===== config.mk =====
export PLATFORM = asap7
export DESIGN_NAME = vga_sync_gen_flat
export DESIGN_NICKNAME = d
export VERILOG_FILES = /design/src/rtl/vga_sync_gen_if.sv /design/src/rtl/vga_sync_gen.sv /design/src/flat_wrapper.sv
export SDC_FILE = /design/constraint.sdc
export NUM_CORES = 1
export LEC_CHECK = 0
export ABC_CLOCK_PERIOD_IN_PS = 560
export BUFFER_PORTS_ARGS = -buffer_cell BUFx2_ASAP7_75t_R
export CORE_AREA = 1 1 7.8 8
export CORNER = TC
export DETAILED_ROUTE_END_ITERATION = 8
export DIE_AREA = 0 0 8.8 9
export GPL_TIMING_DRIVEN = 0
export PLACE_DENSITY = 0.82
export SKIP_LAST_GASP = 1
export SLEW_MARGIN = 10
export SYNTH_ARGS = -nofsm -noshare
export SYNTH_HDL_FRONTEND = slang
export SYNTH_SLANG_ARGS = --single-unit

===== constraint.sdc =====
# times in ps, capacitances in fF
create_clock -name clk -period 560 [get_ports clk]
set_input_delay 0 -clock clk [delete_from_list [all_inputs] [get_ports clk]]
set_output_delay 0 -clock clk [all_outputs]
set_load 2 [all_outputs]

===== src/rtl/vga_sync_gen_if.sv =====
// VGA timing bundle: counters, syncs, active-video qualifier and ticks.
interface vga_sync_gen_if;
    logic [9:0] hCount;
    logic [9:0] vCount;
    logic       hSync;
    logic       vSync;
    logic       bright;
    logic       pix_tick;
    logic       frame_tick;

    modport master (
        output hCount, vCount, hSync, vSync, bright, pix_tick, frame_tick
    );

    modport slave (
        input hCount, vCount, hSync, vSync, bright, pix_tick, frame_tick
    );
endinterface


===== src/rtl/vga_sync_gen.sv =====
// 640x480@60 VGA timing generator running from the board clock with an
// internal pixel-enable divider. All outputs are registered.
module vga_sync_gen #(
    parameter int unsigned CLK_DIV     = 4,
    parameter int unsigned H_TOTAL     = 800,
    parameter int unsigned H_SYNC      = 96,
    parameter int unsigned H_ACT_START = 144,
    parameter int unsigned H_ACT_END   = 784,
    parameter int unsigned V_TOTAL     = 525,
    parameter int unsigned V_SYNC      = 2,
    parameter int unsigned V_ACT_START = 35,
    parameter int unsigned V_ACT_END   = 515
) (
    input  logic           clk,
    input  logic           rst,
    vga_sync_gen_if.master vga
);

    localparam int unsigned     DivW    = (CLK_DIV > 2) ? $clog2(CLK_DIV) : 1;
    localparam logic [DivW-1:0] DivLast = DivW'(CLK_DIV - 1);
    localparam logic [9:0]      HLast   = 10'(H_TOTAL - 1);
    localparam logic [9:0]      VLast   = 10'(V_TOTAL - 1);
    localparam logic [9:0]      HSyncE  = 10'(H_SYNC);
    localparam logic [9:0]      VSyncE  = 10'(V_SYNC);
    localparam logic [9:0]      HActS   = 10'(H_ACT_START);
    localparam logic [9:0]      HActE   = 10'(H_ACT_END);
    localparam logic [9:0]      VActS   = 10'(V_ACT_START);
    localparam logic [9:0]      VActE   = 10'(V_ACT_END);

    logic [DivW-1:0] div_q, div_d;
    logic [9:0]      h_cnt_q, h_cnt_d;
    logic [9:0]      v_cnt_q, v_cnt_d;
    logic            hsync_q, hsync_d;
    logic            vsync_q, vsync_d;
    logic            bright_q, bright_d;
    logic            pix_tick_q, pix_tick_d;
    logic            frame_tick_q, frame_tick_d;

    logic div_wrap;
    logic h_wrap;
    logic v_wrap;

    // Divider and pixel/line counter next state; counters move only on div wrap.
    always_comb begin
        div_wrap = (div_q == DivLast);
        h_wrap   = div_wrap && (h_cnt_q == HLast);
        v_wrap   = h_wrap && (v_cnt_q == VLast);

        div_d = div_wrap ? '0 : div_q + 1'b1;

        h_cnt_d = h_cnt_q;
        if (div_wrap) begin
            h_cnt_d = h_wrap ? 10'd0 : h_cnt_q + 10'd1;
        end

        v_cnt_d = v_cnt_q;
        if (h_wrap) begin
            v_cnt_d = v_wrap ? 10'd0 : v_cnt_q + 10'd1;
        end
    end

    // Derived outputs use next-state counters so they land on the same edge.
    always_comb begin
        hsync_d      = (h_cnt_d >= HSyncE);
        vsync_d      = (v_cnt_d >= VSyncE);
        bright_d     = (h_cnt_d >= HActS) && (h_cnt_d < HActE) &&
                       (v_cnt_d >= VActS) && (v_cnt_d < VActE);
        pix_tick_d   = div_wrap;
        frame_tick_d = v_wrap;
    end

    // State and output registers.
    always_ff @(posedge clk or negedge rst) begin
        if (!rst) begin
            div_q        <= '0;
            h_cnt_q      <= '0;
            v_cnt_q      <= '0;
            hsync_q      <= 1'b0;
            vsync_q      <= 1'b0;
            bright_q     <= 1'b0;
            pix_tick_q   <= 1'b0;
            frame_tick_q <= 1'b0;
        end else begin
            div_q        <= div_d;
            h_cnt_q      <= h_cnt_d;
            v_cnt_q      <= v_cnt_d;
            hsync_q      <= hsync_d;
            vsync_q      <= vsync_d;
            bright_q     <= bright_d;
            pix_tick_q   <= pix_tick_d;
            frame_tick_q <= frame_tick_d;
        end
    end

    assign vga.hCount     = h_cnt_q;
    assign vga.vCount     = v_cnt_q;
    assign vga.hSync      = hsync_q;
    assign vga.vSync      = vsync_q;
    assign vga.bright     = bright_q;
    assign vga.pix_tick   = pix_tick_q;
    assign vga.frame_tick = frame_tick_q;

endmodule


===== src/flat_wrapper.sv =====
// flat-port wrapper written by rule: the top's interface ports become plain ports
module vga_sync_gen_flat 
#(
    parameter int unsigned CLK_DIV     = 4,
    parameter int unsigned H_TOTAL     = 800,
    parameter int unsigned H_SYNC      = 96,
    parameter int unsigned H_ACT_START = 144,
    parameter int unsigned H_ACT_END   = 784,
    parameter int unsigned V_TOTAL     = 525,
    parameter int unsigned V_SYNC      = 2,
    parameter int unsigned V_ACT_START = 35,
    parameter int unsigned V_ACT_END   = 515
)
  (clk, rst, vga_hCount, vga_vCount, vga_hSync, vga_vSync, vga_bright, vga_pix_tick, vga_frame_tick);
  vga_sync_gen_if vga_i ();
  input  logic clk;
  input  logic rst;
  output wire logic [$bits(vga_i.hCount)-1:0] vga_hCount;
  output wire logic [$bits(vga_i.vCount)-1:0] vga_vCount;
  output wire logic [$bits(vga_i.hSync)-1:0] vga_hSync;
  output wire logic [$bits(vga_i.vSync)-1:0] vga_vSync;
  output wire logic [$bits(vga_i.bright)-1:0] vga_bright;
  output wire logic [$bits(vga_i.pix_tick)-1:0] vga_pix_tick;
  output wire logic [$bits(vga_i.frame_tick)-1:0] vga_frame_tick;
  assign vga_hCount = vga_i.hCount;
  assign vga_vCount = vga_i.vCount;
  assign vga_hSync = vga_i.hSync;
  assign vga_vSync = vga_i.vSync;
  assign vga_bright = vga_i.bright;
  assign vga_pix_tick = vga_i.pix_tick;
  assign vga_frame_tick = vga_i.frame_tick;
  vga_sync_gen #(.CLK_DIV(CLK_DIV), .H_TOTAL(H_TOTAL), .H_SYNC(H_SYNC), .H_ACT_START(H_ACT_START), .H_ACT_END(H_ACT_END), .V_TOTAL(V_TOTAL), .V_SYNC(V_SYNC), .V_ACT_START(V_ACT_START), .V_ACT_END(V_ACT_END)) u_core (.clk(clk), .rst(rst), .vga(vga_i));
endmodule

=== Word level (Yosys, flattened, before mapping) ===
Cells that the tools add are included.

* Order comparisons: 6
* Reductions and logical operators: 5
* Mux-type cells: 5
* $add $sub $neg: 3
* Equality and inequality tests: 3

{| class="wikitable"
|+ Operators with widths
! cell !! count
|-
| 10-bit 2-to-1 mux || 4
|-
| 10-bit by 1-bit adder with 10-bit output (second input constant) || 2
|-
| 10-bit == test (second input constant) || 2
|-
| 10-bit less-than comparator (second input constant) || 2
|-
| 10-bit by 2-bit >= comparator with 1-bit output (second input constant) || 1
|-
| 10-bit by 6-bit >= comparator with 1-bit output (second input constant) || 1
|-
| 10-bit by 7-bit >= comparator with 1-bit output (second input constant) || 1
|-
| 10-bit by 8-bit >= comparator with 1-bit output (second input constant) || 1
|-
| 1-bit logical AND || 5
|-
| 2-bit by 1-bit adder with 2-bit output (second input constant) || 1
|-
| 2-bit == test (second input constant) || 1
|-
| 2-bit 2-to-1 mux || 1
|}

* Flip-flop bits (word level): 27
* Logic and storage cells: 30

=== Longest topological paths before layout ===
Gate-level depths: netlist of the first run.

* Depth after elaboration: 8
* Mapped depth: 9
* Depth with buffers taken out: 8

=== Worst setup path after synthesis of the first run ===
No wires, ideal clock.

* Path kind: reg-to-reg
* Start: register u_core.div_q[0]
* End: register u_core.bright_q (netlist: u_core.vga.bright)
* Period minus slack after synthesis: 409.2 ps
* Stages on the path, launching flop included: 8
* Setup slack: 150.8 ps
* Data arrival time: 381.2 ps
* Buffers on the path: 0
* Library setup time: 28.0 ps
* Path through: DFFASRHQNx1 OR5x1 OR4x2 OR5x2 OA21x2 OR3x1 OR4x1 AOI211x1

* Longest elaborated chain between the ends: 8

{| class="wikitable"
|+ RTL lines
! element !! RTL line !! RTL
|-
| start, declared || vga_sync_gen.sv:30 || <nowiki>logic [DivW-1:0] div_q, div_d;</nowiki>
|-
| start signal, assigned || vga_sync_gen.sv:84 || <nowiki>div_q <= div_d;</nowiki>
|-
| 2-bit == test (*) || vga_sync_gen.sv:45 || <nowiki>div_wrap = (div_q == DivLast);</nowiki>
|-
| 1-bit logical AND || vga_sync_gen.sv:46 || <nowiki>h_wrap = div_wrap && (h_cnt_q == HLast);</nowiki>
|-
| 10-bit 2-to-1 mux or 1-bit logical AND (tied branches) || vga_sync_gen.sv:53, vga_sync_gen.sv:47 ||
|-
| 10-bit 2-to-1 mux, on equally long branches || vga_sync_gen.sv:52, vga_sync_gen.sv:58 ||
|-
| 10-bit by 8-bit >= comparator with 1-bit output (tied with other cells) || vga_sync_gen.sv:66 || <nowiki>bright_d = (h_cnt_d >= HActS) && (h_cnt_d < HActE) &&</nowiki>
|-
| 1-bit logical AND or 10-bit by 6-bit >= comparator with 1-bit output (tied branches) || vga_sync_gen.sv:66, vga_sync_gen.sv:67 ||
|-
| 1-bit logical AND || vga_sync_gen.sv:66 ||
|-
| 1-bit logical AND (*) || vga_sync_gen.sv:67 || <nowiki>(v_cnt_d >= VActS) && (v_cnt_d < VActE);</nowiki>
|-
| via u_core.bright_d || vga_sync_gen.sv:35 || <nowiki>logic bright_q, bright_d;</nowiki>
|-
| end signal, assigned || vga_sync_gen.sv:89 || <nowiki>bright_q <= bright_d;</nowiki>
|-
| end, declared || vga_sync_gen.sv:35 ||
|}

Mark *: on every way through the listed nets, which the timed path passes. The rest lies on a longest branch.

=== Final worst setup path of the first run ===
Ends and elaborated chain as after synthesis.

==> impl_summary.txt, run 1 <==
----------------------------------------------------
[Timing]
  Final worst setup slack ... approximately 120 ps
  Ratio of final minimum period to clock period ... between 70% and 80%
  Final count of hold timing violations ... 0
  Final Max Tran Viols ... 0
  Final-report setup violation count ... 0
  Setup TNS ... 0 ps
  FMAX ... around 2.3 GHz
  Final worst hold slack ... approximately 2.8 ps
  Final critical delay including setup and external delays ... 437 ps
  RSZ-0062 raised after global routing ... false
  Measured slew at the worst slew-check pin ... ~110 ps
  Clock skew ... ~5.1 ps
  Relative slew slack ... approximately 64%

[Drt]
  Vias post-DR ... 1502
  Detailed Route Iter0 Violations ... 40
  DRC ... 0
  Antenna-violating nets left ... 0
  Routed wire length ... 357 µm
  Via density ... 5.80
  Wirelength per Cell ... approximately 1.4 µm
  Number of iterations in the first detailed-routing pass ... 3

[Clock network]
  Latest clock arrival within the worst-skew pair ... 53 ps
  Post-CTS setup repair buffer count ... 0
  Clock buffers created by TritonCTS ... 3
  Cell at the root of the clock tree ... BUFx2
  # resized after CTS ... 0
  Clock tree from TritonCTS ... done
  Htree depth ... 1
  Worst-path clk slew ... roughly 49 ps
  Buffer depth of the longest clock path ... 2
  Clock tree sinks ... 27

[Logic synthesis]
  Dominant cells by area after synthesis ... DFFASRHQNx1 47%, XNOR2x2 7.4%, INVx1 5.6%
  Sequential share of the synthesized area ... 47.0%
  Post-synthesis area per instance ... about 0.15 µm²
  Portion of synthesized cell area occupied by the leading cell type ... a little under half
  Number of standard cells after synthesis ... 150
  Post-synthesis instance area ... around 22 µm²
  Library cell occupying the most area in the post-synthesis netlist ... DFFASRHQNx1
  Primary FF master, synth ... DFFASRHQNx1
  Synth unique cells ... 30
  Most common cell in the synthesized netlist ... INVx1
  Count of synthesis-stage warnings from yosys ... 1
  Register bit count reported by yosys ... 27
  Most used standard cells in the synthesized netlist ... 28 x INVx1, 27 x DFFASRHQNx1, 14 x OR3x1
  Async SR Flop Fraction ... 100%

[Power]
  Net Sw Power ... 20.7 µW
  Total power density per cell area ... around 2200 nW/µm²
  Sequential group share of total power ... a little over half
  Share of total power in the clock network ... between 40% and 50%
  Lkg Pwr ... 0.0221 µW
  Combinational share of power ... under 10%
  Peak VDD IR ... around 760 µV
  Share of total power consumed by net switching ... between 30% and 40%
  Cell-internal power ... a little under 40 µW

[Critical path]
  CP startpoint kind ... flop
  Depth of the worst register-to-register path ... 7
  Data required, critical path ... about 590 ps
  Sort of element at the end of the critical path ... flop
  Category of the critical setup timing path ... flop to flop
  Endpoint of the lowest-slack register-to-register path ... u_core.vga.bright$_DFF_PN0_
  Beginning of the worst register-to-register path ... u_core.div_q[0]$_DFF_PN0_
  Minimum setup slack among reg-to-reg paths ... around 120 ps
  Highest net fanout along the worst path ... 8
  Data arrival time of the worst path ... about 470 ps

[Floorplan]
  Die Footprint ... ~79 µm²
  Area of the core ... 45.6 µm²
  Row count ... 25
  Number of top-level pins ... 27
  Starting density of the core ... 47.8%
  Die X-Extent ... about 8.8 µm
  Chip height ... around 9 µm

[Finish]
  Core Util, Final ... roughly 59%
  Area growth, synth to finish ... 23.0%
  Antenna Cells ... 0
  Number of nets in the layout ... between 200 and 250
  Finished Layout Cells ... 259
  Fraction of layout cells with a size suffix above 1 ... 34.9%

[Placement]
  Placed wire-length estimate after detailed placement ... about 280 µm
  Global placement routability congestion ... 0.489
  Worst setup timing slack at the placement stage ... about 130 ps
  # placed instances ... around 250
  Count of buffers inserted at the top-level ports ... 26

[GRT]
  Total routing resource utilization after global routing ... under 10%
  Wire length of the first global-routing pass ... about 600 µm
  Maximum number of pins on one net before global-route repair ... 28
  Vias in the first global route ... 1418
  Grt total ovfl ... 0

[Hold path]
  Worst min path class ... primary input to async pin

[Flow run]
  Max Cap Viol ... 0

[Run status]
  Result of the run ... completed

----------------------------------------------------
-- power groups by stage --
stage	clock (µW)	combinational [µW]	sequential, µW
2_1_floorplan	0	1.29	33.7
3_3_place_gp	0	2.45	33.7
3_5_place_dp	0	2.46	33.7
4_1_cts	24.9	2.81	32.4
5_1_grt	25.9	3.14	32.4
6_report	24.7	2.84	32.4
-- critical path, stage by stage, from the launching register on --
cell,delay (ps)
DFFASRHQNx1,85
OR5x1,67
OR4x2,64
OR4x1,58
OR3x1,44
AO32x1,40
OR4x1,42
AOI211x1,16
-- stage by stage --
step | power [µW] | area (µm²)
3_5_place_dp | 36.2 | 26.3
4_1_cts | 60.1 | 26.8
2_1_floorplan | 35.0 | 22.9
5_1_grt | 61.5 | 26.8
3_3_place_gp | 36.2 | 26.3
6_report | 60.0 | 26.8
-- how the worst max path moves through the flow --
stage                         startpoint                          end  cells after the start
2_1_floorplan  u_core.div_q[0]$_DFF_PN0_  u_core.vga.bright$_DFF_PN0_                      7
3_3_place_gp   u_core.div_q[0]$_DFF_PN0_  u_core.vga.bright$_DFF_PN0_                      7
3_5_place_dp   u_core.div_q[0]$_DFF_PN0_  u_core.vga.bright$_DFF_PN0_                      7
4_1_cts        u_core.div_q[0]$_DFF_PN0_  u_core.vga.bright$_DFF_PN0_                      7
5_1_grt        u_core.div_q[0]$_DFF_PN0_  u_core.vga.bright$_DFF_PN0_                      7
6_report       u_core.div_q[0]$_DFF_PN0_  u_core.vga.bright$_DFF_PN0_                      7
-- registers in the layout, summed over array words and instances (netlist names) --
signal and cells:
u_core.vga.vCount 10, u_core.vga.frame_tick 1, u_core.vga.vSync 1, u_core.vga.bright 1, u_core.vga.hSync 1, u_core.vga.hCount 10, u_core.vga.pix_tick 1, u_core.div_q 2
-- cell usage in the layout, fill, tap and decap left out, types with 2 or more instances in the layout --
cell type / instances
INVx1: 28
NOR2x1: 4
OAI21x1: 4
OA211x2: 4
OR2x2: 4
TIEHIx1: 27
BUFx2: 39
XNOR2x2: 10
OR5x1: 3
OA21x2: 4
AO21x1: 4
OR3x1: 14
AOI22x1: 2
AND3x1: 2
NAND2x1: 6
OR4x1: 6
DFFASRHQNx1: 27
AOI211x1: 2
AND2x2: 6
AND5x1: 2
-- area by class of cell --
cell class	count	area (µm²)
Fill cell	260	18.7
Sequential cell	27	10.2
Multi-Input combinational cell	87	9.78
Timing Repair Buffer	29	2.11
Tap cell	50	1.46
Inverter	28	1.22
Tie cell	27	1.18
Buffer	7	0.510
Clock buffer	3	0.219
Clock inverter	1	0.0875
-- per-layer routing --
metal / vias to the layer above / GRT usage [%] / routed length [µm] / part of all wire [%]
M1: 590 / - / - / -
M2: 806 / 12.8 / 128 / 36
M3: 85 / 12.1 / 178 / 50
M4: 21 / 1.56 / 33 / 9.2
M5: 0 / 2.70 / 16 / 4.5
M6: 0 / 0 / 0 / 0
M7: - / 0 / 0 / 0
-- cells by family after synthesis --
logic type	Yosys count	synth area share [%]
xor+xnor	12	8.90
compound gates	24	13.4
simple gates	51	22.5
other cells	1	0.201
flops	27	47.0
buf+inv	35	7.96
-- repair_timing --
item | 4_1_cts | 5_1_grt
endpoints found under the setup margin | 0 | 0
hold buffers | 3 | 0
hold endpoints to repair | 27 | 0
No activity file was read; power rests on OpenSTA's default activity.
==> run 2: changes to the inputs <==
--- a/config.mk
+++ b/config.mk
@@ -5,14 +5,14 @@
 export SDC_FILE = /design/constraint.sdc
 export NUM_CORES = 1
 export LEC_CHECK = 0
-export ABC_CLOCK_PERIOD_IN_PS = 560
+export ABC_CLOCK_PERIOD_IN_PS = 380
 export BUFFER_PORTS_ARGS = -buffer_cell BUFx2_ASAP7_75t_R
 export CORE_AREA = 1 1 7.8 8
 export CORNER = TC
 export DETAILED_ROUTE_END_ITERATION = 8
 export DIE_AREA = 0 0 8.8 9
 export GPL_TIMING_DRIVEN = 0
-export PLACE_DENSITY = 0.82
+export PLACE_DENSITY = 0.84
 export SKIP_LAST_GASP = 1
 export SLEW_MARGIN = 10
 export SYNTH_ARGS = -nofsm -noshare
==> constraint.sdc (replaced) <==
# times in ps, capacitances in fF
create_clock -name clk -period 380 [get_ports clk]
set_input_delay 0 -clock clk [delete_from_list [all_inputs] [get_ports clk]]
set_output_delay 0 -clock clk [all_outputs]
set_load 2 [all_outputs]
==> impl_summary.txt, run 2 (synthesis gave the netlist of run 1 again) <==
----------------------------------------------------
[Run status]
  Result of the run ... complete, but fails checks
  Violated checks ... setup timing

[Finish]
  Core Util, Final ... 61.0% (+2.2 points)
  Antenna Cells ... 0 (unchanged)
  Final Instance Area ... 27.8 µm² (+3.7%)
  Fraction of layout cells with a size suffix above 1 ... 37.9% (+3.0 points)
  Area growth, synth to finish ... 27.6%
  Top library cells by usage in the layout, fill and taps aside ... 39 x BUFx2, 28 x INVx1, 27 x DFFASRHQNx1, 27 x TIEHIx1, 14 x OR3x1
  Most common cell after layout, fill and taps aside ... BUFx2
  Final-layout fill cell count ... 238 (-8.5%)
  Number of nets in the layout ... 222 (+4.7%)

[GRT]
  Vias in the first global route ... 1516 (+6.9%)
  Grt total ovfl ... 0 (unchanged)
  Total routing resource utilization after global routing ... 6.43% (+0.47 points)
  Maximum number of pins on one net before global-route repair ... 28 (unchanged)
  Wire length of the first global-routing pass ... 653 µm (+8.7%)

[Timing]
  RSZ-0062 raised after global routing ... true
  FMAX ... 2.59 GHz (+13%)
  Final critical delay including setup and external delays ... 386 ps (-51.3 ps)
  Final worst hold slack ... 3.86 ps (+1.10 ps)
  Final worst setup slack ... -5.60 ps (-129 ps)
  Final Max Tran Viols ... 0 (unchanged)
  Ratio of final minimum period to clock period ... 101% (+23 points)
  Relative slew slack ... 65.0% (+0.55 points)
  Clock skew ... 6.05 ps (+0.998 ps)
  Final-report setup violation count ... 1 (+1)
  Final count of hold timing violations ... 0 (unchanged)
  Measured slew at the worst slew-check pin ... 112 ps (-1.76 ps)
  Setup TNS ... -5.60 ps (-5.60 ps)

[Drt]
  Wirelength per Cell ... 1.42 µm (+2.8%)
  Vias post-DR ... 1560 (+3.9%)
  DRC ... 0 (unchanged)
  Detailed Route Iter0 Violations ... 39 (-2.5%)
  Number of iterations in the first detailed-routing pass ... 4 (+1)
  Via density ... 5.80 (about the same)
  Routed wire length ... 381 µm (+6.7%)
  Antenna-violating nets left ... 0 (unchanged)

[Floorplan]
  Row count ... 25 (unchanged)
  Number of top-level pins ... 27 (unchanged)
  Chip height ... 9 µm (unchanged)
  Die Footprint ... 79.2 µm² (unchanged)
  Die X-Extent ... 8.80 µm (unchanged)
  Area of the core ... 45.6 µm² (unchanged)
  Starting density of the core ... 47.8% (unchanged)

[Placement]
  Count of buffers inserted at the top-level ports ... 26 (unchanged)
  Placed wire-length estimate after detailed placement ... 280 µm (+0.72%)
  Cell area after placement ... 26.3 µm² (unchanged)
  Global placement routability congestion ... 0.494 (+1.0%)

[Clock network]
  Clock tree from TritonCTS ... done
  Htree depth ... 1 (unchanged)
  Clock buffers created by TritonCTS ... 3 (unchanged)
  Buffer depth of the longest clock path ... 2 (unchanged)
  # resized after CTS ... 0 (unchanged)
  Clock tree sinks ... 27 (unchanged)
  Worst-path clk slew ... 47 ps (-2 ps)
  Cell at the root of the clock tree ... BUFx2
  Latest clock arrival within the worst-skew pair ... 52 ps (about the same)

[Power]
  Total power density per cell area ... 3470 nW/µm² (+55%)
  Lkg Pwr ... 0.0243 µW (+10%)
  Total power ... 96.4 µW (+61%)
  Peak VDD IR ... 1280 µV (+68%)

[Critical path]
  Sort of element at the end of the critical path ... flop
  Data required, critical path ... 417 ps (-177 ps)
  Category of the critical setup timing path ... flop to flop
  CP startpoint kind ... flop
  Highest net fanout along the worst path ... 8 (unchanged)
  Data arrival time of the worst path ... 423 ps (-48 ps)

[Flow run]
  Max Cap Viol ... 0 (unchanged)

[Hold path]
  Worst min path class ... primary input to async pin

----------------------------------------------------
[run 2: cell count changes in the layout (fill, tap and decap cells not counted), sizes merged]
cell / before / now
INV: 29 / 28
BUF: 39 / 50
[run 2: critical path, stage by stage, from the launching register on]
cell	delay, ps
DFFASRHQNx1	70
OR5x1	54
OR4x2	55
OR5x2	65
BUFx3	26
NOR3x1	19
OR3x1	29
BUFx3	22
AOI22x1	9
AOI211x1	16
[run 2: layer usage]
metal | GRT usage [%] | share of wire (%) | routed length, µm | vias to the layer above
M7 | 0 | 0 | 0 | -
M6 | 0 | 0 | 0 | 0
M5 | 3.15 | 4.7 | 18 | 0
M4 | 1.20 | 7.3 | 28 | 22
M3 | 13.5 | 52 | 197 | 99
M2 | 13.5 | 36 | 136 | 828
M1 | - | - | - | 611
[run 2: cell type report]
class	instances	area, µm²	area share [%]
multi-input combinational	87	9.78	35.2
timing repair buffer	39	2.99	10.7
clock buffer	4	0.423	1.52
tie	27	1.18	4.25
inverter	28	1.22	4.40
buffer	7	0.510	1.84
tap	50	1.46	5.24
sequential	27	10.2	36.8
[run 2: final timing paths]
kind | slack (ps) | start | depth (start not counted) | end
min in group clk | 66 | u_core.div_q[0]$_DFF_PN0_ | 1 | u_core.div_q[0]$_DFF_PN0_
setup reg to reg | -6 | u_core.vga.hCount[2]$_DFF_PN0_ | 9 | u_core.vga.bright$_DFF_PN0_
hold reg to reg | 66 | u_core.div_q[0]$_DFF_PN0_ | 1 | u_core.div_q[0]$_DFF_PN0_
hold / removal | 4 | rst | 4 | u_core.vga.pix_tick$_DFF_PN0_
max in group asynchronous | 346 | rst | 4 | u_core.vga.vCount[0]$_DFF_PN0_
setup / recovery | -6 | u_core.vga.hCount[2]$_DFF_PN0_ | 9 | u_core.vga.bright$_DFF_PN0_
[run 2: stage by stage]
step,setup slack [ps],cells
2_1_floorplan,-22.2,176
3_3_place_gp,-42.4,252
3_5_place_dp,-42.0,252
4_1_cts,-2.40,268
5_1_grt,-14.5,269
6_report,-5.60,269
[run 2: what timing repair did]
action	CTS	global route
pin swaps	5	2
setup buffers	9	1
gates cloned	0	0
hold buffers	3	0
endpoints found under the hold margin	27	0
endpoints found under the setup margin	4	1
[run 2: power by group]
group | internal [µW] | switching, µW | total (µW)
sequential | 47.7 | 0 | 47.7
clock | 19.2 | 25.2 | 44.5
combinational | 0.538 | 3.63 | 4.19
total | 67.5 | 28.9 | 96.4
==> run 3: changes to the inputs <==
--- a/config.mk
+++ b/config.mk
@@ -6,13 +6,13 @@
 export NUM_CORES = 1
 export LEC_CHECK = 0
 export ABC_CLOCK_PERIOD_IN_PS = 380
-export BUFFER_PORTS_ARGS = -buffer_cell BUFx2_ASAP7_75t_R
 export CORE_AREA = 1 1 7.8 8
 export CORNER = TC
 export DETAILED_ROUTE_END_ITERATION = 8
 export DIE_AREA = 0 0 8.8 9
+export DONT_BUFFER_PORTS = 1
 export GPL_TIMING_DRIVEN = 0
-export PLACE_DENSITY = 0.84
+export PLACE_DENSITY = 0.79
 export SKIP_LAST_GASP = 1
 export SLEW_MARGIN = 10
 export SYNTH_ARGS = -nofsm -noshare
==> impl_summary.txt, run 3 (synthesis gave the netlist of run 1 again) <==
----------------------------------------------------
[Run status]
  Result of the run ... complete, but fails checks
  Violated checks ... setup timing

[Drt]
  Antenna-violating nets left ... 0 (unchanged)
  Total routed wire length on the M2 layer ... 126 µm (-7.4%)
  Via density ... 6.02 (+3.7%)
  Detailed Route Iter0 Violations ... 43 (+10%)
  M3 routed wirelength ... 188 µm (-4.6%)
  Wirelength per Cell ... 1.53 µm (+8.1%)
  Vias post-DR ... 1474 (-5.5%)
  Detailed-routed wire length on M4 ... 40 µm (+43%)
  DRC ... 0 (unchanged)
  Number of iterations in the first detailed-routing pass ... 2 (-2)
  Routed wire length ... 375 µm (-1.6%)

[Floorplan]
  Chip height ... 9 µm (unchanged)
  Number of top-level pins ... 27 (unchanged)
  Die X-Extent ... 8.80 µm (unchanged)
  Area of the core ... 45.6 µm² (unchanged)
  Row count ... 25 (unchanged)
  Starting density of the core ... 47.8% (unchanged)
  Die Footprint ... 79.2 µm² (unchanged)

[GRT]
  Total routing resource utilization after global routing ... 5.96% (-0.47 points)
  Wire length of the first global-routing pass ... 603 µm (-7.7%)
  Vias in the first global route ... 1333 (-12%)
  Maximum number of pins on one net before global-route repair ... 28 (unchanged)
  Grt total ovfl ... 0 (unchanged)

[Finish]
  Most common cell after layout, fill and taps aside ... INVx1
  Core Util, Final ... 57.0% (-4.1 points)
  Area growth, synth to finish ... 19.1%
  Final-layout fill cell count ... 253 (+6.3%)
  Fraction of layout cells with a size suffix above 1 ... 30.3% (-7.6 points)
  Top library cells by usage in the layout, fill and taps aside ... 28 x INVx1, 27 x DFFASRHQNx1, 27 x TIEHIx1
  Finished Layout Cells ... 245 (-8.9%)
  Antenna Cells ... 0 (unchanged)
  Number of nets in the layout ... 198 (-11%)

[Clock network]
  Clock tree sinks ... 27 (unchanged)
  # resized after CTS ... 0 (unchanged)
  Htree depth ... 1 (unchanged)
  Clock buffers created by TritonCTS ... 3 (unchanged)
  Latest clock arrival within the worst-skew pair ... 53 ps (about the same)
  Cell at the root of the clock tree ... BUFx2
  Buffer depth of the longest clock path ... 2 (unchanged)
  Worst-path clk slew ... 49 ps (about the same)
  Clock tree from TritonCTS ... done

[Critical path]
  Minimum setup slack among reg-to-reg paths ... -1 ps (+4 ps)
  Highest net fanout along the worst path ... 8 (unchanged)
  CP startpoint kind ... flop
  Sort of element at the end of the critical path ... flop
  Category of the critical setup timing path ... flop to flop
  Data required, critical path ... 418 ps (about the same)
  Data arrival time of the worst path ... 420 ps (-3 ps)

[Timing]
  Final worst setup slack ... -1.34 ps (+4.26 ps)
  FMAX ... 2.62 GHz (+1.1%)
  Final count of hold timing violations ... 0 (unchanged)
  Measured slew at the worst slew-check pin ... 116 ps (+4.51 ps)
  Final-report setup violation count ... 1 (unchanged)
  Relative slew slack ... 63.6% (-1.4 points)
  Ratio of final minimum period to clock period ... 100% (-1.1 points)
  Clock skew ... 5.67 ps (-0.379 ps)
  RSZ-0062 raised after global routing ... true
  Final worst hold slack ... 6.55 ps (+2.69 ps)
  Final Max Tran Viols ... 0 (unchanged)
  Final critical delay including setup and external delays ... 381 ps (-4.26 ps)

[Hold path]
  Worst min path class ... primary input to async pin

[Power]
  Total power density per cell area ... 3410 nW/µm² (-1.8%)
  Total power ... 88.4 µW (-8.3%)
  Peak VDD IR ... 1310 µV (+2.0%)
  Lkg Pwr ... 0.0210 µW (-14%)

[Placement]
  # placed instances ... 226 (-10%)
  Placed wire-length estimate after detailed placement ... 275 µm (-1.7%)
  Count of buffers inserted at the top-level ports ... 0 (-100%)
  Global placement routability congestion ... 0.504 (+2.0%)

[Flow run]
  Max Cap Viol ... 0 (unchanged)

----------------------------------------------------
## run 3: final timing paths
check,start,end,cells past startpoint
max in group asynchronous,rst,u_core.vga.vCount[5]$_DFF_PN0_,4
min in group clk,u_core.div_q[0]$_DFF_PN0_,u_core.div_q[0]$_DFF_PN0_,1
worst min-delay path,rst,u_core.vga.hCount[7]$_DFF_PN0_,4
worst min register to register,u_core.div_q[0]$_DFF_PN0_,u_core.div_q[0]$_DFF_PN0_,1
worst max-delay path,u_core.div_q[0]$_DFF_PN0_,u_core.vga.bright$_DFF_PN0_,7
worst max register to register,u_core.div_q[0]$_DFF_PN0_,u_core.vga.bright$_DFF_PN0_,7
## run 3: per-layer routing
metal,vias to the layer above,global-route usage (%),part of all wire [%]
M5,0,2.08,5.3
M3,88,12.7,50
M6,0,0,0
M7,-,0,0
M2,805,12.4,34
M1,562,-,-
M4,19,1.82,11
## run 3: critical path, stage by stage (launching register included)
cell and delay, ps:
DFFASRHQNx1 70, OR5x1 54, OR4x2 57, OR5x2 65
OA21x2 30, OR3x1 36, OR4x1 37, AOI211x1 16
## run 3: cell type report
class / instances / area [µm²] / share of cell area (%)
repair buffers: 15 / 1.25 / 4.83
plain buffers: 7 / 0.510 / 1.97
tie cells: 27 / 1.18 / 4.55
clock buffers: 3 / 0.219 / 0.843
flip-flops and latches: 27 / 10.2 / 39.4
clock inverters: 1 / 0.0875 / 0.337
well taps: 50 / 1.46 / 5.62
inverters: 28 / 1.22 / 4.72
multi-input cells: 87 / 9.78 / 37.7
## run 3: power by group
group	internal (µW)	leakage [µW]	switching (µW)
registers	47.7	0.00400	0
logic	0.538	0.0167	3.70
clock network	9.60	0.000307	26.8
## run 3: stage by stage
step / setup TNS [ps] / setup slack, ps / instance area [µm²]
final: -1.34 / -1.34 / 26.0
after global routing: -7.76 / -7.76 / 26.0
after CTS: -2.39 / -2.39 / 25.9
after detailed placement: -47.3 / -43.2 / 24.4
after global placement: -46.5 / -42.9 / 24.4
after floorplan: -22.2 / -22.2 / 22.9
## run 3: repair_timing
action                                  CTS  global route
hold endpoints to repair                 27             0
hold buffers                              4             0
pin swaps                                 5             2
setup buffers                            10             1
endpoints found under the setup margin    4             1
